Note: the PDK is modified. The flow below ran on ASAP7 with modified .lib files, in which the cells' delays, pin capacitances and power were randomly rescaled. The results are therefore not those of the original ASAP7. The other PDK files (.lef, .gds, wire RC) are unchanged.

`src/rtl/alu_issue_if.sv`:
```
// Handshake and write-back bundle between the instruction source, the issue stage and the ALU.
// The stage itself takes the slave view; the upstream/ALU side takes the master view.
interface alu_issue_if;
    logic [31:0] Instr;
    logic        Instr_valid;
    logic        Instr_ready;
    logic [31:0] Src1;
    logic [31:0] Src2;
    logic [4:0]  Shamt;
    logic [5:0]  Funct;
    logic [4:0]  Rd_addr;
    logic        Out_valid;
    logic        Out_ready;
    logic        Wb_en;
    logic [4:0]  Wb_addr;
    logic [31:0] Wb_data;
    logic        Err;

    modport master (
        output Instr, Instr_valid, Out_ready, Wb_en, Wb_addr, Wb_data,
        input  Instr_ready, Src1, Src2, Shamt, Funct, Rd_addr, Out_valid, Err
    );

    modport slave (
        input  Instr, Instr_valid, Out_ready, Wb_en, Wb_addr, Wb_data,
        output Instr_ready, Src1, Src2, Shamt, Funct, Rd_addr, Out_valid, Err
    );
endinterface

```
`src/rtl/alu_issue_stage.sv`:
```
// Decode/operand-fetch stage: R-type decode, 32x32 register file with write-back bypass,
// pending-register scoreboard and a single registered output bundle towards the ALU.
module alu_issue_stage (
    input  logic       clk,
    input  logic       rst_n,
    alu_issue_if.slave bus
);
    localparam logic [5:0] FN_ADDU = 6'b001001;
    localparam logic [5:0] FN_SUBU = 6'b001010;
    localparam logic [5:0] FN_AND  = 6'b010001;
    localparam logic [5:0] FN_SLL  = 6'b100001;

    logic [31:0] regs_q [32];
    logic [31:0] regs_d [32];
    logic [31:0] pending_q, pending_d;
    logic        out_valid_q, out_valid_d;
    logic [31:0] src1_q, src1_d;
    logic [31:0] src2_q, src2_d;
    logic [4:0]  shamt_q, shamt_d;
    logic [5:0]  funct_q, funct_d;
    logic [4:0]  rd_addr_q, rd_addr_d;
    logic        err_q, err_d;

    logic [5:0]  opcode, funct;
    logic [4:0]  rs, rt, rd, shamt;
    logic        legal, is_sll, wb_write, stall, ready, accept;
    logic [31:0] rs_val, rt_val, busy_vec;

    assign opcode = bus.Instr[31:26];
    assign rs     = bus.Instr[25:21];
    assign rt     = bus.Instr[20:16];
    assign rd     = bus.Instr[15:11];
    assign shamt  = bus.Instr[10:6];
    assign funct  = bus.Instr[5:0];

    assign legal    = (opcode == 6'd0) &&
                      (funct == FN_ADDU || funct == FN_SUBU || funct == FN_AND || funct == FN_SLL);
    assign is_sll   = (funct == FN_SLL);
    assign wb_write = bus.Wb_en && (bus.Wb_addr != 5'd0);

    // Operand reads see a same-cycle write-back so a dependent op needs no extra bubble.
    always_comb begin
        rs_val = regs_q[rs];
        if (rs == 5'd0)
            rs_val = 32'd0;
        else if (bus.Wb_en && bus.Wb_addr == rs)
            rs_val = bus.Wb_data;
        rt_val = regs_q[rt];
        if (rt == 5'd0)
            rt_val = 32'd0;
        else if (bus.Wb_en && bus.Wb_addr == rt)
            rt_val = bus.Wb_data;
    end

    // A register whose result is arriving this cycle no longer counts as busy.
    always_comb begin
        busy_vec = pending_q;
        if (bus.Wb_en)
            busy_vec[bus.Wb_addr] = 1'b0;
    end

    assign stall  = bus.Instr_valid && legal &&
                    (busy_vec[rt] || (!is_sll && busy_vec[rs]) || busy_vec[rd]);
    assign ready  = rst_n && (!out_valid_q || bus.Out_ready) && !stall;
    assign accept = bus.Instr_valid && ready;

    always_comb begin
        regs_d      = regs_q;
        pending_d   = pending_q;
        out_valid_d = out_valid_q;
        src1_d      = src1_q;
        src2_d      = src2_q;
        shamt_d     = shamt_q;
        funct_d     = funct_q;
        rd_addr_d   = rd_addr_q;
        err_d       = accept && !legal;

        if (wb_write) begin
            regs_d[bus.Wb_addr]    = bus.Wb_data;
            pending_d[bus.Wb_addr] = 1'b0;
        end

        if (out_valid_q && bus.Out_ready)
            out_valid_d = 1'b0;

        if (accept && legal) begin
            out_valid_d = 1'b1;
            src1_d      = is_sll ? rt_val : rs_val;
            src2_d      = is_sll ? 32'd0 : rt_val;
            shamt_d     = shamt;
            funct_d     = funct;
            rd_addr_d   = rd;
            // Set is applied after clear so an issue and a write-back to the same rd keep it pending.
            if (rd != 5'd0)
                pending_d[rd] = 1'b1;
        end

        regs_d[0]    = 32'd0;
        pending_d[0] = 1'b0;
    end

    always_ff @(posedge clk or negedge rst_n) begin
        if (!rst_n) begin
            for (int i = 0; i < 32; i++)
                regs_q[i] <= 32'd0;
            pending_q   <= 32'd0;
            out_valid_q <= 1'b0;
            src1_q      <= 32'd0;
            src2_q      <= 32'd0;
            shamt_q     <= 5'd0;
            funct_q     <= 6'd0;
            rd_addr_q   <= 5'd0;
            err_q       <= 1'b0;
        end else begin
            for (int i = 0; i < 32; i++)
                regs_q[i] <= regs_d[i];
            pending_q   <= pending_d;
            out_valid_q <= out_valid_d;
            src1_q      <= src1_d;
            src2_q      <= src2_d;
            shamt_q     <= shamt_d;
            funct_q     <= funct_d;
            rd_addr_q   <= rd_addr_d;
            err_q       <= err_d;
        end
    end

    assign bus.Instr_ready = ready;
    assign bus.Src1        = src1_q;
    assign bus.Src2        = src2_q;
    assign bus.Shamt       = shamt_q;
    assign bus.Funct       = funct_q;
    assign bus.Rd_addr     = rd_addr_q;
    assign bus.Out_valid   = out_valid_q;
    assign bus.Err         = err_q;
endmodule

```
`src/flat_wrapper.sv`:
```
// flat-port wrapper written by rule: the top's interface ports become plain ports
module alu_issue_stage_flat 
  (clk, rst_n, bus_Instr, bus_Instr_valid, bus_Out_ready, bus_Wb_en, bus_Wb_addr, bus_Wb_data, bus_Instr_ready, bus_Src1, bus_Src2, bus_Shamt, bus_Funct, bus_Rd_addr, bus_Out_valid, bus_Err);
  alu_issue_if bus_i ();
  input  logic clk;
  input  logic rst_n;
  input wire logic [$bits(bus_i.Instr)-1:0] bus_Instr;
  input wire logic [$bits(bus_i.Instr_valid)-1:0] bus_Instr_valid;
  input wire logic [$bits(bus_i.Out_ready)-1:0] bus_Out_ready;
  input wire logic [$bits(bus_i.Wb_en)-1:0] bus_Wb_en;
  input wire logic [$bits(bus_i.Wb_addr)-1:0] bus_Wb_addr;
  input wire logic [$bits(bus_i.Wb_data)-1:0] bus_Wb_data;
  output wire logic [$bits(bus_i.Instr_ready)-1:0] bus_Instr_ready;
  output wire logic [$bits(bus_i.Src1)-1:0] bus_Src1;
  output wire logic [$bits(bus_i.Src2)-1:0] bus_Src2;
  output wire logic [$bits(bus_i.Shamt)-1:0] bus_Shamt;
  output wire logic [$bits(bus_i.Funct)-1:0] bus_Funct;
  output wire logic [$bits(bus_i.Rd_addr)-1:0] bus_Rd_addr;
  output wire logic [$bits(bus_i.Out_valid)-1:0] bus_Out_valid;
  output wire logic [$bits(bus_i.Err)-1:0] bus_Err;
  assign bus_i.Instr = bus_Instr;
  assign bus_i.Instr_valid = bus_Instr_valid;
  assign bus_i.Out_ready = bus_Out_ready;
  assign bus_i.Wb_en = bus_Wb_en;
  assign bus_i.Wb_addr = bus_Wb_addr;
  assign bus_i.Wb_data = bus_Wb_data;
  assign bus_Instr_ready = bus_i.Instr_ready;
  assign bus_Src1 = bus_i.Src1;
  assign bus_Src2 = bus_i.Src2;
  assign bus_Shamt = bus_i.Shamt;
  assign bus_Funct = bus_i.Funct;
  assign bus_Rd_addr = bus_i.Rd_addr;
  assign bus_Out_valid = bus_i.Out_valid;
  assign bus_Err = bus_i.Err;
  alu_issue_stage u_core (.clk(clk), .rst_n(rst_n), .bus(bus_i));
endmodule
```
`config.mk`:
```
export PLATFORM = asap7
export DESIGN_NAME = alu_issue_stage_flat
export DESIGN_NICKNAME = d
export VERILOG_FILES = /design/src/rtl/alu_issue_if.sv /design/src/rtl/alu_issue_stage.sv /design/src/flat_wrapper.sv
export SDC_FILE = /design/constraint.sdc
export NUM_CORES = 2
export LEC_CHECK = 0
export ABC_CLOCK_PERIOD_IN_PS = 760
export BC_NLDM_LIB_FILES = /design/modified/asap7sc7p5t_AO_RVT_FF_nldm_211120.lib /design/modified/asap7sc7p5t_INVBUF_RVT_FF_nldm_220122.lib /design/modified/asap7sc7p5t_OA_RVT_FF_nldm_211120.lib /design/modified/asap7sc7p5t_SIMPLE_RVT_FF_nldm_211120.lib /design/modified/asap7sc7p5t_SEQ_RVT_FF_nldm_220123.lib
export BUFFER_PORTS_ARGS = -buffer_cell BUFx2_ASAP7_75t_R
export CORE_MARGIN = 1
export CORE_UTILIZATION = 30
export CORNER = BC
export CTS_CLUSTER_SIZE = 10
export DETAILED_ROUTE_END_ITERATION = 16
export SETUP_SLACK_MARGIN = 20.0
export SLEW_MARGIN = 20
export SYNTH_ARGS = -nofsm -noshare
export SYNTH_HDL_FRONTEND = slang
export SYNTH_SLANG_ARGS = --single-unit
```
`constraint.sdc`:
```
# times in ps, capacitances in fF
create_clock -name clk -period 760 [get_ports clk]
set_clock_uncertainty 5 [all_clocks]
set_input_delay 38 -clock clk [delete_from_list [all_inputs] [get_ports clk]]
set_output_delay 38 -clock clk [all_outputs]
set_load 0.5 [all_outputs]
```
`asap7_excerpts/config.mk`:
```
# Some lines of asap7/config.mk
# A value set with ?= is a default, which the design's own settings replace.
export DONT_USE_CELLS          = *x1p*_ASAP7* *xp*_ASAP7*
export DONT_USE_CELLS          += SDF* ICG*
export MIN_ROUTING_LAYER       ?= M2
export MIN_CLK_ROUTING_LAYER   ?= M4
export MAX_ROUTING_LAYER       ?= M7
```
`asap7_excerpts/tech.lef`:
```
# Some lines of asap7/lef/asap7_tech_1x_201209.lef
LAYER M2
  TYPE ROUTING ;
  DIRECTION HORIZONTAL ;
  WIDTH 0.018 ;
  PITCH 0.045 0.036 ;
END M2
LAYER M3
  TYPE ROUTING ;
  DIRECTION VERTICAL ;
  PITCH 0.036 ;
  WIDTH 0.018 ;
END M3
LAYER M4
  TYPE ROUTING ;
  DIRECTION HORIZONTAL ;
  PITCH 0.048 ;
  WIDTH 0.024 ;
END M4
LAYER M5
  TYPE ROUTING ;
  DIRECTION VERTICAL ;
  PITCH 0.048 ;
  WIDTH 0.024 ;
END M5
LAYER M6
  TYPE ROUTING ;
  DIRECTION HORIZONTAL ;
  PITCH 0.064 ;
  WIDTH 0.032 ;
END M6
LAYER M7
  TYPE ROUTING ;
  DIRECTION VERTICAL ;
  PITCH 0.064 ;
  WIDTH 0.032 ;
  TYPE ROUTING ;
  DIRECTION VERTICAL ;
END M7
# Some lines of asap7/lef/asap7sc7p5t_28_R_1x_220121a.lef
SITE asap7sc7p5t
  CLASS CORE ;
  SIZE 0.054 BY 0.270 ;
END asap7sc7p5t
```
`asap7_excerpts/setRC.tcl`:
```
# Some lines of asap7/setRC.tcl
# kohm/um and fF/um, for estimates until the routed wires are extracted.
set_layer_rc -layer M2 -resistance 4.62311E-02 -capacitance 1.84542E-01
set_layer_rc -layer M3 -resistance 3.63251E-02 -capacitance 1.53955E-01
set_layer_rc -layer M4 -resistance 2.03083E-02 -capacitance 1.89434E-01
set_layer_rc -layer M5 -resistance 1.93005E-02 -capacitance 1.71593E-01
set_layer_rc -layer M6 -resistance 1.18619E-02 -capacitance 1.76146E-01
set_layer_rc -layer M7 -resistance 1.25311E-02 -capacitance 1.47030E-01
set_wire_rc -signal -resistance 3.23151E-02 -capacitance 1.73323E-01
set_wire_rc -clock -resistance 5.13971E-02 -capacitance 1.44549E-01
```
`asap7_excerpts/modified/cells.lib`:
```
/* modified .lib (not the original values) */
/* Excerpt of the modified library that the flow read. Cells: for some kinds of gate, the type with
   the most instances after synthesis. Some cells of the worst setup path after synthesis are
   included. Some of that path's arcs have their delay table, with only the index points near the
   path's slews and loads. Where several tables fit an arc's edges, the slowest sets its delay;
   tables that set no delay on this path are left out. Further tables are examples, with their first
   few index points only. Units and nominal conditions, the same in each file, are given once.
   Everything else is left out. */
/* /design/modified/asap7sc7p5t_AO_RVT_FF_nldm_211120.lib (modified) */
library (asap7sc7p5t_AO_RVT_FF_nldm_211120) {
  delay_model : table_lookup;
  capacitive_load_unit (1,ff);
  leakage_power_unit : "1pW";
  time_unit : "1ps";
  voltage_unit : "1V";
  input_threshold_pct_fall : 50;
  input_threshold_pct_rise : 50;
  nom_voltage : 0.77;
  output_threshold_pct_fall : 50;
  output_threshold_pct_rise : 50;
  slew_lower_threshold_pct_fall : 10;
  slew_lower_threshold_pct_rise : 10;
  slew_upper_threshold_pct_fall : 90;
  slew_upper_threshold_pct_rise : 90;
  lu_table_template (delay_template_7x7_x1) {
    variable_1 : input_net_transition;
    variable_2 : total_output_net_capacitance;
  }
  power_lut_template (power_template_7x7_x1) {
    variable_1 : input_transition_time;
    variable_2 : total_output_net_capacitance;
  }
  cell (AO21x1_ASAP7_75t_R) {
    area : 0.08748;
    leakage_power () {
      value : 54.9501;
    }
    pin (Y) {
      direction : output;
      function : "(A1 * A2) + (B)";
      internal_power () {
        related_pin : "B";
        when : "(!A1 * !A2)";
        rise_power (power_template_7x7_x1) {
          index_1 ("5, 10");
          index_2 ("0.72, 1.44, 2.88");
          values ( \
            "0.115844, 0.121293, 0.12602", \
            "0.110281, 0.114766, 0.119658" \
          );
        }
      }
    }
    pin (A1) {
      direction : input;
      capacitance : 0.514607;
    }
    pin (A2) {
      direction : input;
      capacitance : 0.526364;
    }
    pin (B) {
      direction : input;
      capacitance : 0.526604;
    }
  }
  cell (AO31x2_ASAP7_75t_R) {
    area : 0.23328;
    pin (Y) {
      direction : output;
      function : "(A1 * A2 * A3) + (B)";
      timing () {
        related_pin : "A1";
        timing_sense : positive_unate;
        timing_type : combinational;
        cell_fall (delay_template_7x7_x1) {
          index_1 ("10, 20");
          index_2 ("1.44, 2.88");
          values ( \
            "16.8095, 19.3725", \
            "19.0028, 21.6071" \
          );
        }
      }
    }
    pin (A1) {
      direction : input;
      capacitance : 1.02639;
    }
    pin (A2) {
      direction : input;
      capacitance : 0.960866;
    }
    pin (A3) {
      direction : input;
      capacitance : 0.952508;
    }
    pin (B) {
      direction : input;
      capacitance : 0.826656;
    }
  }
}
/* /design/modified/asap7sc7p5t_INVBUF_RVT_FF_nldm_220122.lib (modified) */
library (asap7sc7p5t_INVBUF_RVT_FF_nldm_211120) {
  lu_table_template (delay_template_7x7_x1) {
    variable_1 : input_net_transition;
    variable_2 : total_output_net_capacitance;
  }
  cell (BUFx2_ASAP7_75t_R) {
    area : 0.0729;
    leakage_power () {
      value : 34.7914;
    }
    pin (Y) {
      direction : output;
      function : "A";
    }
    pin (A) {
      direction : input;
      capacitance : 0.432782;
    }
  }
  cell (BUFx3_ASAP7_75t_R) {
    area : 0.08748;
    pin (Y) {
      direction : output;
      function : "A";
      timing () {
        related_pin : "A";
        timing_sense : positive_unate;
        timing_type : combinational;
        cell_fall (delay_template_7x7_x1) {
          index_1 ("5, 10, 20");
          index_2 ("1.44, 2.88, 5.76, 11.52");
          values ( \
            "13.3928, 15.1643, 18.1523, 23.4298", \
            "15.1681, 16.9409, 19.9214, 25.201", \
            "18.5609, 20.3294, 23.3156, 28.6092" \
          );
        }
      }
    }
    pin (A) {
      direction : input;
      capacitance : 0.520135;
    }
  }
  cell (INVx1_ASAP7_75t_R) {
    area : 0.04374;
    leakage_power () {
      value : 23.4837;
    }
    pin (Y) {
      direction : output;
      function : "!A";
      timing () {
        related_pin : "A";
        timing_sense : negative_unate;
        timing_type : combinational;
        cell_rise (delay_template_7x7_x1) {
          index_1 ("5, 10, 20");
          index_2 ("0.72, 1.44, 2.88");
          values ( \
            "6.12619, 8.45559, 13.0169", \
            "7.86955, 10.4392, 14.98", \
            "10.3367, 13.75, 19.1284" \
          );
        }
      }
    }
    pin (A) {
      direction : input;
      capacitance : 0.711065;
    }
  }
}
/* /design/modified/asap7sc7p5t_OA_RVT_FF_nldm_211120.lib (modified) */
library (asap7sc7p5t_OA_RVT_FF_nldm_211120) {
  lu_table_template (delay_template_7x7_x1) {
    variable_1 : input_net_transition;
    variable_2 : total_output_net_capacitance;
  }
  power_lut_template (power_template_7x7_x1) {
    variable_1 : input_transition_time;
    variable_2 : total_output_net_capacitance;
  }
  cell (OA211x2_ASAP7_75t_R) {
    area : 0.11664;
    leakage_power () {
      value : 57.1324;
    }
    pin (Y) {
      direction : output;
      function : "(A1 * B * C) + (A2 * B * C)";
      timing () {
        related_pin : "B";
        timing_sense : positive_unate;
        timing_type : combinational;
        when : "(A1 * A2 * C)";
        cell_fall (delay_template_7x7_x1) {
          index_1 ("5, 10, 20");
          index_2 ("1.44, 2.88, 5.76");
          values ( \
            "40.9134, 45.5197, 52.8366", \
            "43.4472, 48.0482, 55.3819", \
            "48.4515, 53.059, 60.3957" \
          );
        }
      }
      internal_power () {
        related_pin : "C";
        when : "(!A1 * A2 * B)";
        rise_power (power_template_7x7_x1) {
          index_1 ("5, 10, 20");
          index_2 ("1.44, 2.88");
          values ( \
            "0.24429, 0.250676", \
            "0.242024, 0.248194", \
            "0.239212, 0.244425" \
          );
        }
      }
    }
    pin (A1) {
      direction : input;
      capacitance : 0.38964;
    }
    pin (A2) {
      direction : input;
      capacitance : 0.410702;
    }
    pin (B) {
      direction : input;
      capacitance : 0.314652;
    }
    pin (C) {
      direction : input;
      capacitance : 0.322028;
    }
  }
  cell (OA33x2_ASAP7_75t_R) {
    area : 0.1458;
    pin (Y) {
      direction : output;
      function : "(A1 * B1) + (A1 * B2) + (A1 * B3) + (A2 * B1) + (A2 * B2) + (A2 * B3) + (A3 * B1) + (A3 * B2) + (A3 * B3)";
      timing () {
        related_pin : "A2";
        timing_sense : positive_unate;
        timing_type : combinational;
        when : "(!A1 * !A3 * B1 * B2 * B3)";
        cell_fall (delay_template_7x7_x1) {
          index_1 ("5, 10, 20, 40");
          index_2 ("1.44, 2.88");
          values ( \
            "46.4325, 51.3131", \
            "48.2187, 53.0848", \
            "51.7952, 56.6789", \
            "59.2317, 64.1246" \
          );
        }
      }
    }
    pin (A1) {
      direction : input;
      capacitance : 0.416542;
    }
    pin (A2) {
      direction : input;
      capacitance : 0.395573;
    }
    pin (A3) {
      direction : input;
      capacitance : 0.44175;
    }
    pin (B1) {
      direction : input;
      capacitance : 0.441243;
    }
    pin (B2) {
      direction : input;
      capacitance : 0.427257;
    }
    pin (B3) {
      direction : input;
      capacitance : 0.467196;
    }
  }
}
/* /design/modified/asap7sc7p5t_SIMPLE_RVT_FF_nldm_211120.lib (modified) */
library (asap7sc7p5t_SIMPLE_RVT_FF_nldm_250407) {
  lu_table_template (delay_template_7x7) {
    variable_1 : input_net_transition;
    variable_2 : total_output_net_capacitance;
  }
  cell (AND3x1_ASAP7_75t_R) {
    area : 0.08748;
    cell_leakage_power : 49.6514;
    leakage_power () {
      value : 49.6514;
    }
    pin (Y) {
      direction : output;
      function : "(A * B * C)";
      timing () {
        related_pin : "C";
        timing_sense : positive_unate;
        timing_type : combinational;
        cell_fall (delay_template_7x7) {
          index_1 ("10, 20, 40");
          index_2 ("0.72, 1.44");
          values ( \
            "12.0545, 13.8494", \
            "14.6966, 16.5213", \
            "18.4084, 20.2991" \
          );
        }
      }
    }
    pin (A) {
      direction : input;
      capacitance : 0.627189;
    }
    pin (B) {
      direction : input;
      capacitance : 0.587949;
    }
    pin (C) {
      direction : input;
      capacitance : 0.6196;
    }
  }
  cell (NAND2x1_ASAP7_75t_R) {
    area : 0.08748;
    cell_leakage_power : 27.7487;
    leakage_power () {
      value : 27.7487;
    }
    pin (Y) {
      direction : output;
      function : "(!A) + (!B)";
      timing () {
        related_pin : "A";
        timing_sense : negative_unate;
        timing_type : combinational;
        cell_rise (delay_template_7x7) {
          index_1 ("5, 10");
          index_2 ("0.72, 1.44");
          values ( \
            "11.8651, 14.9285", \
            "14.3728, 17.4545" \
          );
        }
      }
    }
    pin (A) {
      direction : input;
      capacitance : 0.841604;
    }
    pin (B) {
      direction : input;
      capacitance : 0.842829;
    }
  }
  cell (NOR2x1_ASAP7_75t_R) {
    area : 0.08748;
    cell_leakage_power : 36.2396;
    leakage_power () {
      value : 36.2396;
    }
    pin (Y) {
      direction : output;
      function : "(!A * !B)";
      timing () {
        related_pin : "A";
        timing_sense : negative_unate;
        timing_type : combinational;
        cell_rise (delay_template_7x7) {
          index_1 ("5, 10, 20");
          index_2 ("0.72, 1.44");
          values ( \
            "6.6585, 8.51233", \
            "7.85451, 9.76751", \
            "9.39535, 11.6762" \
          );
        }
      }
    }
    pin (A) {
      direction : input;
      capacitance : 1.20928;
    }
    pin (B) {
      direction : input;
      capacitance : 1.22565;
    }
  }
  cell (OR3x1_ASAP7_75t_R) {
    area : 0.08748;
    cell_leakage_power : 30.5788;
    leakage_power () {
      value : 30.5788;
    }
    pin (Y) {
      direction : output;
      function : "(A) + (B) + (C)";
      timing () {
        related_pin : "A";
        timing_sense : positive_unate;
        timing_type : combinational;
        cell_rise (delay_template_7x7) {
          index_1 ("5, 10, 20");
          index_2 ("0.72, 1.44, 2.88");
          values ( \
            "15.877, 19.1851, 25.3856", \
            "18.1136, 21.4259, 27.6383", \
            "21.1686, 24.5286, 30.8261" \
          );
        }
      }
    }
    pin (A) {
      direction : input;
      capacitance : 0.627547;
    }
    pin (B) {
      direction : input;
      capacitance : 0.58866;
    }
    pin (C) {
      direction : input;
      capacitance : 0.620417;
    }
  }
  cell (TIEHIx1_ASAP7_75t_R) {
    area : 0.04374;
    cell_leakage_power : 0.371884;
    leakage_power () {
      value : 0.371884;
    }
    pin (H) {
      direction : output;
      function : "1";
    }
  }
  cell (XNOR2x2_ASAP7_75t_R) {
    area : 0.16038;
    cell_leakage_power : 66.377;
    leakage_power () {
      value : 66.377;
    }
    pin (Y) {
      direction : output;
      function : "(A * B) + (!A * !B)";
      timing () {
        related_pin : "A";
        timing_sense : non_unate;
        timing_type : combinational;
        cell_rise (delay_template_7x7) {
          index_1 ("5, 10, 20");
          index_2 ("1.44, 2.88");
          values ( \
            "33.1765, 36.8043", \
            "35.0251, 38.6616", \
            "38.2606, 41.8925" \
          );
        }
      }
    }
    pin (A) {
      direction : input;
      capacitance : 1.19046;
    }
    pin (B) {
      direction : input;
      capacitance : 1.11577;
    }
  }
}
/* /design/modified/asap7sc7p5t_SEQ_RVT_FF_nldm_220123.lib (modified) */
library (asap7sc7p5t_SEQ_RVT_FF_nldm_220123) {
  lu_table_template (delay_template_7x7) {
    variable_1 : input_net_transition;
    variable_2 : total_output_net_capacitance;
  }
  power_lut_template (passive_power_template_7x1) {
    variable_1 : input_transition_time;
  }
  cell (DFFASRHQNx1_ASAP7_75t_R) {
    area : 0.37908;
    leakage_power () {
      value : 101.056;
    }
    pin (QN) {
      direction : output;
      function : "IQN";
      timing () {
        related_pin : "CLK";
        timing_sense : non_unate;
        timing_type : rising_edge;
        cell_rise (delay_template_7x7) {
          index_1 ("5, 10, 20");
          index_2 ("0.72, 1.44, 2.88");
          values ( \
            "38.0522, 41.6901, 47.6946", \
            "39.6128, 43.261, 49.2684", \
            "42.4018, 46.0505, 52.0573" \
          );
        }
      }
    }
    pin (CLK) {
      direction : input;
      capacitance : 0.518247;
      internal_power () {
        when : "(!D * !RESETN * !SETN * !QN)";
        rise_power (passive_power_template_7x1) {
          index_1 ("5, 10, 20");
          values ( \
            "0.297705, 0.293397, 0.289225" \
          );
        }
      }
    }
    pin (D) {
      direction : input;
      capacitance : 0.642132;
    }
    pin (RESETN) {
      direction : input;
      capacitance : 0.826996;
    }
    pin (SETN) {
      direction : input;
      capacitance : 1.19939;
    }
    ff (IQN,IQNN) {
      clear : "!SETN";
      clocked_on : "CLK";
      next_state : "!D";
      preset : "!RESETN";
    }
  }
}
```
(results with the modified .lib)
; ---- After elaboration in Yosys (flattened, before gate mapping)
; Cells that the tools add are included.
[word_totals]
ff_bits = 1105
in_bits = 74
output_inout_bits = 83
elab_cells = 124
[classes]
n_lt_le_gt_ge = 10
n_eq_ne = 6
mux = 31
bitwise = 6
n_reduce_logical = 32
[op_table]
columns = op, count
row1 = bitwise mux 1024 bit, 1
row2 = 2-to-1 mux 32 bit, 15
row3 = binary-select mux 32 bit (select 5 bit), 2
row4 = demux 32 bit (select 5 bit), 1
row5 = AND 32 bit, 1
row6 = inverter 32 bit, 1
row7 = bitwise OR 32 bit, 1
row8 = "less-than comparator 5 x 6 -> 1 bit, second input constant", 4
row9 = "greater-or-equal comparator 6 bit, second input constant", 3
row10 = inverter 5 -> 6 bit, 3
row11 = logical AND 1 bit, 16
row12 = binary-select mux 1 bit (select 5 bit), 3
row13 = "== test 6 x 4 -> 1 bit, second input constant", 2
row14 = demux 1 bit (select 5 bit), 2
row15 = == test 5 bit, 2
row16 = "greater-or-equal comparator 5 x 1 -> 1 bit, second input constant", 2
row17 = zero test 5 bit, 2
row18 = nonzero test 5 bit, 2
row19 = 2-to-1 mux 1 bit, 7
row20 = "== test 6 x 5 -> 1 bit, second input constant", 1
row21 = "== test 6 bit, second input constant", 1
row22 = zero test 6 bit, 1
row23 = logical OR 1 bit, 6
row24 = "less-than comparator 6 x 1 -> 1 bit, second input constant", 1
row25 = 2 further kinds, 5

; ---- Logic depth before layout (Yosys ltp)
[depth]
ltp_word = 18
depth_mapped = 15
mapped_depth_nobuf = 9

; ---- Least setup slack after synthesis
; Ideal clock, no wire load.
[synth_timing]
kind = input to output
from = input port bus_Wb_addr[3]
to = output port bus_Instr_ready
arrival_ps = 383.6
required_ps = 717.0
path_slack_ps = 333.4
cell_stages = 13
path_buffers = 5
path_cell_list = BUFx2 AND4x2 AND3x1 BUFx2 OA33x2 AO31x2 OA211x2 OA33x2 OA211x2 BUFx3 BUFx6f BUFx3 OA21x2
[synth_via]
elab_chain_cells = 15
word_cells_on_any_way = 20
classes_between = order compare: 2 / mux: 9 / bitwise: 2 / reduce/logical: 7
[synth_rtl]
columns = item, line
row1 = "start, declared", flat_wrapper.sv:11  ; input wire logic [$bits(bus_i.Wb_addr)-1:0] bus_Wb_addr;
row2 = less-than comparator 5 x 6 -> 1 bit (not written as such) / greater-or-equal comparator 5 x 1 -> 1 bit (equally long branches), alu_issue_stage.sv:59  ; busy_vec[bus.Wb_addr] = 1'b0;
row3 = logical AND 1 bit (not written as such), alu_issue_stage.sv:59
row4 = 2-to-1 mux 1 bit (not written as such), alu_issue_stage.sv:59
row5 = demux 1 bit (select 5 bit) *, alu_issue_stage.sv:59
row6 = inverter 32 bit (no source line) *, --
row7 = AND 32 bit (no source line) *, --
row8 = 2-to-1 mux 32 bit *, alu_issue_stage.sv:58  ; if (bus.Wb_en)
row9 = binary-select mux 1 bit (select 5 bit), alu_issue_stage.sv:63  ; (busy_vec[rt] || (!is_sll && busy_vec[rs]) || busy_vec[rd]);
row10 = 2-to-1 mux 1 bit (not written as such), alu_issue_stage.sv:63
row11 = logical AND 1 bit, alu_issue_stage.sv:63
row12 = logical OR 1 bit, alu_issue_stage.sv:63
row13 = logical OR 1 bit *, alu_issue_stage.sv:63
row14 = logical AND 1 bit *, alu_issue_stage.sv:62  ; assign stall = bus.Instr_valid && legal &&
row15 = zero test 1 bit *, alu_issue_stage.sv:64  ; assign ready = rst_n && (!out_valid_q || bus.Out_ready) && !stall;
row16 = logical AND 1 bit *, alu_issue_stage.sv:64
row17 = "end, declared", flat_wrapper.sv:13  ; output wire logic [$bits(bus_i.Instr_ready)-1:0] bus_Instr_ready;
; Mark *: on every way between the ends. The rest lies on a longest branch, timed or not. The select of a mux whose other input is x is not followed.

; ---- Worst setup path after layout
[layout_timing]
from = input port bus_Wb_addr[0]
to = output port bus_Instr_ready
; The elaborated chain is that of the path after synthesis.

; ---- Use of the excerpt's cells after synthesis
[synth_cells_by_type]
columns = cell, count, area_um2
row1 = AO21x1, 1491, 130.433
row2 = DFFASRHQNx1, 1105, 418.883
row3 = NOR2x1, 1033, 90.367
row4 = OA211x2, 900, 104.976
row5 = NAND2x1, 821, 71.821
row6 = BUFx2, 798, 58.174
row7 = INVx1, 615, 26.900
row8 = OR3x1, 292, 25.544
row9 = AND3x1, 163, 14.259
row10 = BUFx3, 13, 1.137
row11 = XNOR2x2, 4, 0.642
row12 = OA33x2, 4, 0.583
row13 = AO31x2, 3, 0.700
row14 = TIEHIx1, 1, 0.044
row15 = types not in the excerpt (29), 668, 74.897
row16 = all cells, 7911, 1019.361

; ---- Slew, load and delay along the worst setup path after synthesis
; Ideal clock, no wire load.
[synth_path_start]
kind = input to output
input_arrival_ps = 38.0
[synth_arcs]
columns = cell, pins, edges, in_slew_ps, fanout, load_cap_fF, arc_delay_ps, out_arrival_ps
row1 = BUFx2, A to Y, fall to fall, 0.0, 5, 3.51, 16.3, 54.3
row2 = AND4x2, D to Y, fall to fall, 13.1, 7, 4.74, 19.3, 73.6
row3 = AND3x1, C to Y, fall to fall, 13.5, 1, 0.43, 12.2, 85.9
row4 = BUFx2, A to Y, fall to fall, 4.6, 5, 2.50, 16.4, 102.2
row5 = OA33x2, A2 to Y, fall to fall, 10.5, 1, 1.03, 47.0, 149.2
row6 = AO31x2, A1 to Y, fall to fall, 17.7, 1, 0.31, 16.5, 165.7
row7 = OA211x2, B to Y, fall to fall, 5.2, 1, 0.42, 37.7, 203.4
row8 = OA33x2, A1 to Y, fall to fall, 13.9, 1, 0.32, 45.9, 249.3
row9 = OA211x2, C to Y, fall to fall, 14.4, 1, 0.52, 45.2, 294.5
row10 = BUFx3, A to Y, fall to fall, 14.3, 5, 3.88, 19.4, 313.9
row11 = BUFx6f, A to Y, fall to fall, 10.9, 10, 5.28, 16.5, 330.4
row12 = BUFx3, A to Y, fall to fall, 8.7, 10, 9.71, 23.1, 353.5
row13 = OA21x2, A1 to Y, fall to fall, 21.0, 1, 0.50, 30.1, 383.6
[synth_path_end]
arrival_ps = 383.6
required_ps = 717.0
path_slack_ps = 333.4

(results with the modified .lib)
==> metrics.md <==
| Metric | Value |
|---|---|
| CTS H-tree depth | `3` |
| Synth Flop Type | `DFFASRHQNx1` |
| Setup crit start kind | `primary input` |
| RSZ-0062 raised after global routing | `false` |
| CTS tree | `done` |
| Hold Worst Slack | `12.1 ps` |
| TritonCTS Sinks | `1105` |
| GPL Wtd Cong | `0.606` |
| Post-detailed-route count of antenna-violating nets | `0` |
| Count leader, synth | `AO21x1` |
| Post-synth top area cell | `DFFASRHQNx1` |
| Share of the synthesized area in the top cell type | `0.411` |
| Post-Syn Instances | `7911` |
| Largest net degree at the start of global routing | `124` |
| Routed wire per std cell | `around 3.7 um` |
| WL M3 | `16600 um` |
| Count of different cell masters after synthesis | `43` |
| M4 wire length | `about 6100 um` |
| Clk slew on worst S/H paths | `10 ps` |
| Initial Utilization | `0.302` |
| Finish-stage setup viols | `0` |
| Drt via density | `8.95` |
| Async set or reset register ratio after synthesis | `1.00` |
| Gr ovfl total | `0` |
| Fin Setup TNS | `0 ps` |
| Peak supply drop | `3.69 mV` |
| Hold Crit Class | `primary input to asynchronous set/reset pin` |
| Run status | `finished, final reports clean` |
| Mapped Avg Cell Area | `0.129 um^2` |
| Synth Warn # | `1` |
| Clock Path Buffers | `3` |
| Post-Syn Area | `1020 um^2` |
| Number of global-route vias before repair | `69300` |
| Worst-Margin Slew | `279 ps` |
| Synth area leaders | `DFFASRHQNx1, AO21x1, OA211x2` |
| Seq/Total Area, Yosys | `0.411` |
| Synth-to-layout area growth | `9.72%` |
| First-pass DRT Iterations | `6` |
| Final Hold Fails | `0` |
| Max_cap viols | `0` |
| Path type of the worst setup path | `primary input to primary output` |
| First-pass GRT wire length | `48300 um` |
| TritonCTS buffer count | `120` |
| Die H | `approximately 60 um` |
| Buffers added on ports | `156` |
| Fin crit share | `0.863` |
| DP HPWL | `20100 um` |
| Routed WL | `between 30000 and 40000 um` |
| Rel. slew slack | `0.129` |
| Die area | `3640 um^2` |
| Drt initial violations | `2901` |
| Static Leak | `around 320 nW` |
| M2 WL | `11500 um` |
| CP Max Fanout | `85` |
| Horiz. Die Dim | `60.3 um` |
| DR DRC count | `0` |
| Fin. max-slew vios | `0` |
| Core Box Area | `3380 um^2` |
| Worst endpoint required time | `717 ps` |
| # diodes | `0` |
| Row cnt | `215` |
| Max Freq | `between 1500 and 2000 MHz` |
| Final net count | `8815` |
| CTS root buffer | `BUFx16f` |
| Worst setup EP type | `primary output` |
| Vias | `between 80000 and 90000` |
| CTS resizes | `0` |
| Share of layout cells above drive strength 1 | `0.209` |
| Insertion delay to the later sink of the worst-skew pair | `89 ps` |
| PD cells | `about 7000 nW/um^2` |
| Final worst path period need | `656 ps` |
| Crit path DAT | `613 ps` |
| Top cells by count, synth | `AO21x1, DFFASRHQNx1, NOR2x1` |
| Yosys reg bits | `1105` |
| Num ports | `roughly 160` |
| Total GRT Usage | `0.111` |
[logic make-up (layout without fill, tap and decap cells)]
| logic type | Yosys count | count (layout) | share of synthesized area |
|---|---|---|---|
| AO/OA/AOI/OAI | 2793 | 2793 | 0.280 |
| XOR/XNOR | 6 | 6 | 0.000944 |
| AND/OR/NAND/NOR | 2574 | 2574 | 0.223 |
| other | 1 | 1105 | 0.0000429 |
| buffers and inverters | 1432 | 1163 | 0.0853 |
| flip-flops | 1105 | 1105 | 0.411 |
[cells in the final DEF, fill, tap and decap left out, types with 46 or more instances in the layout]
cell / n
AND2x2: 149
AND3x1: 158
AO21x1: 1491
AO221x1: 83
BUFx2: 274
BUFx24: 114
BUFx3: 99
DFFASRHQNx1: 1105
INVx1: 609
NAND2x1: 819
NOR2x1: 1032
OA211x2: 900
OA21x2: 143
OAI22x1: 46
OR3x1: 291
TIEHIx1: 1105
[per-layer routing]
metal,global-route usage,share of wire
M6,0,0.00085
M7,0,0
M4,0.0461,0.17
M2,0.256,0.33
M5,0.0203,0.027
M3,0.221,0.47
[power by group]
group	leakage, nW	internal [mW]	switching (mW)
registers	69.4	2.28	0.470
logic	227	1.21	0.946
clock network	22.3	2.18	0.885
[through the flow]
step                area (um^2)  utilization  setup WS, ps  power (mW)  cells
floorplan                  1070            -           333        4.55   9015
CTS                        1120        0.331           136        7.93   9391
global placement           1050        0.312           135        4.85   9139
detailed placement         1060        0.312           138        4.87   9141
global route               1120        0.331           106        8.16   9393
finish                     1120        0.331           104        7.97   9393
[state kept, by name, summed over array words and instances (netlist names)]
register              count
u_core.bus.Funct          6
u_core.bus.Src1          32
u_core.regs_q           992
u_core.bus.Err            1
u_core.bus.Rd_addr        5
u_core.pending_q         31
u_core.bus.Shamt          5
u_core.bus.Out_valid      1
u_core.bus.Src2          32
[cell type report]
type / instances / area, um^2
Inverter: 615 / 27.0
Fill cell: 15100 / 2260
Sequential cell: 1105 / 419
Tie cell: 1105 / 48.3
Timing Repair Buffer: 421 / 36.5
Clock inverter: 4 / 0.437
Multi-Input combinational cell: 5373 / 516
Clock buffer: 123 / 52.8
Tap cell: 647 / 18.9
[path summary, 6_finish.rpt]
| check | from | to | slack (ps) | cells past startpoint |
|---|---|---|---|---|
| max | bus_Wb_addr[0] | bus_Instr_ready | 104 | 12 |
| min | rst_n | u_core.regs_q[928] | 12 | 4 |
| max reg2reg | u_core.pending_q[31] | u_core.bus.Src2[27] | 280 | 9 |
| min reg2reg | u_core.regs_q[853] | u_core.regs_q[853] | 40 | 1 |
| max in group asynchronous | rst_n | u_core.regs_q[534] | 406 | 7 |
| min in group clk | bus_Wb_data[2] | u_core.regs_q[674] | 15 | 3 |
[what timing repair did]
action                                  4_1_cts  5_1_grt
endpoints found under the setup margin        0        0
endpoints found under the hold margin      1047        0
hold buffers                                123        0
setup buffers                                 0        0
[critical path: stages]
cell and delay [ps]:
BUFx2 32, INVx1 39, AND2x2 49, AND4x1 26, BUFx3 36, OA211x2 64, OR5x1 45, OR4x1 44
OA211x2 44, BUFx3 52, OA21x2 62, BUFx2 18
No activity file was read; power rests on OpenSTA's default activity.
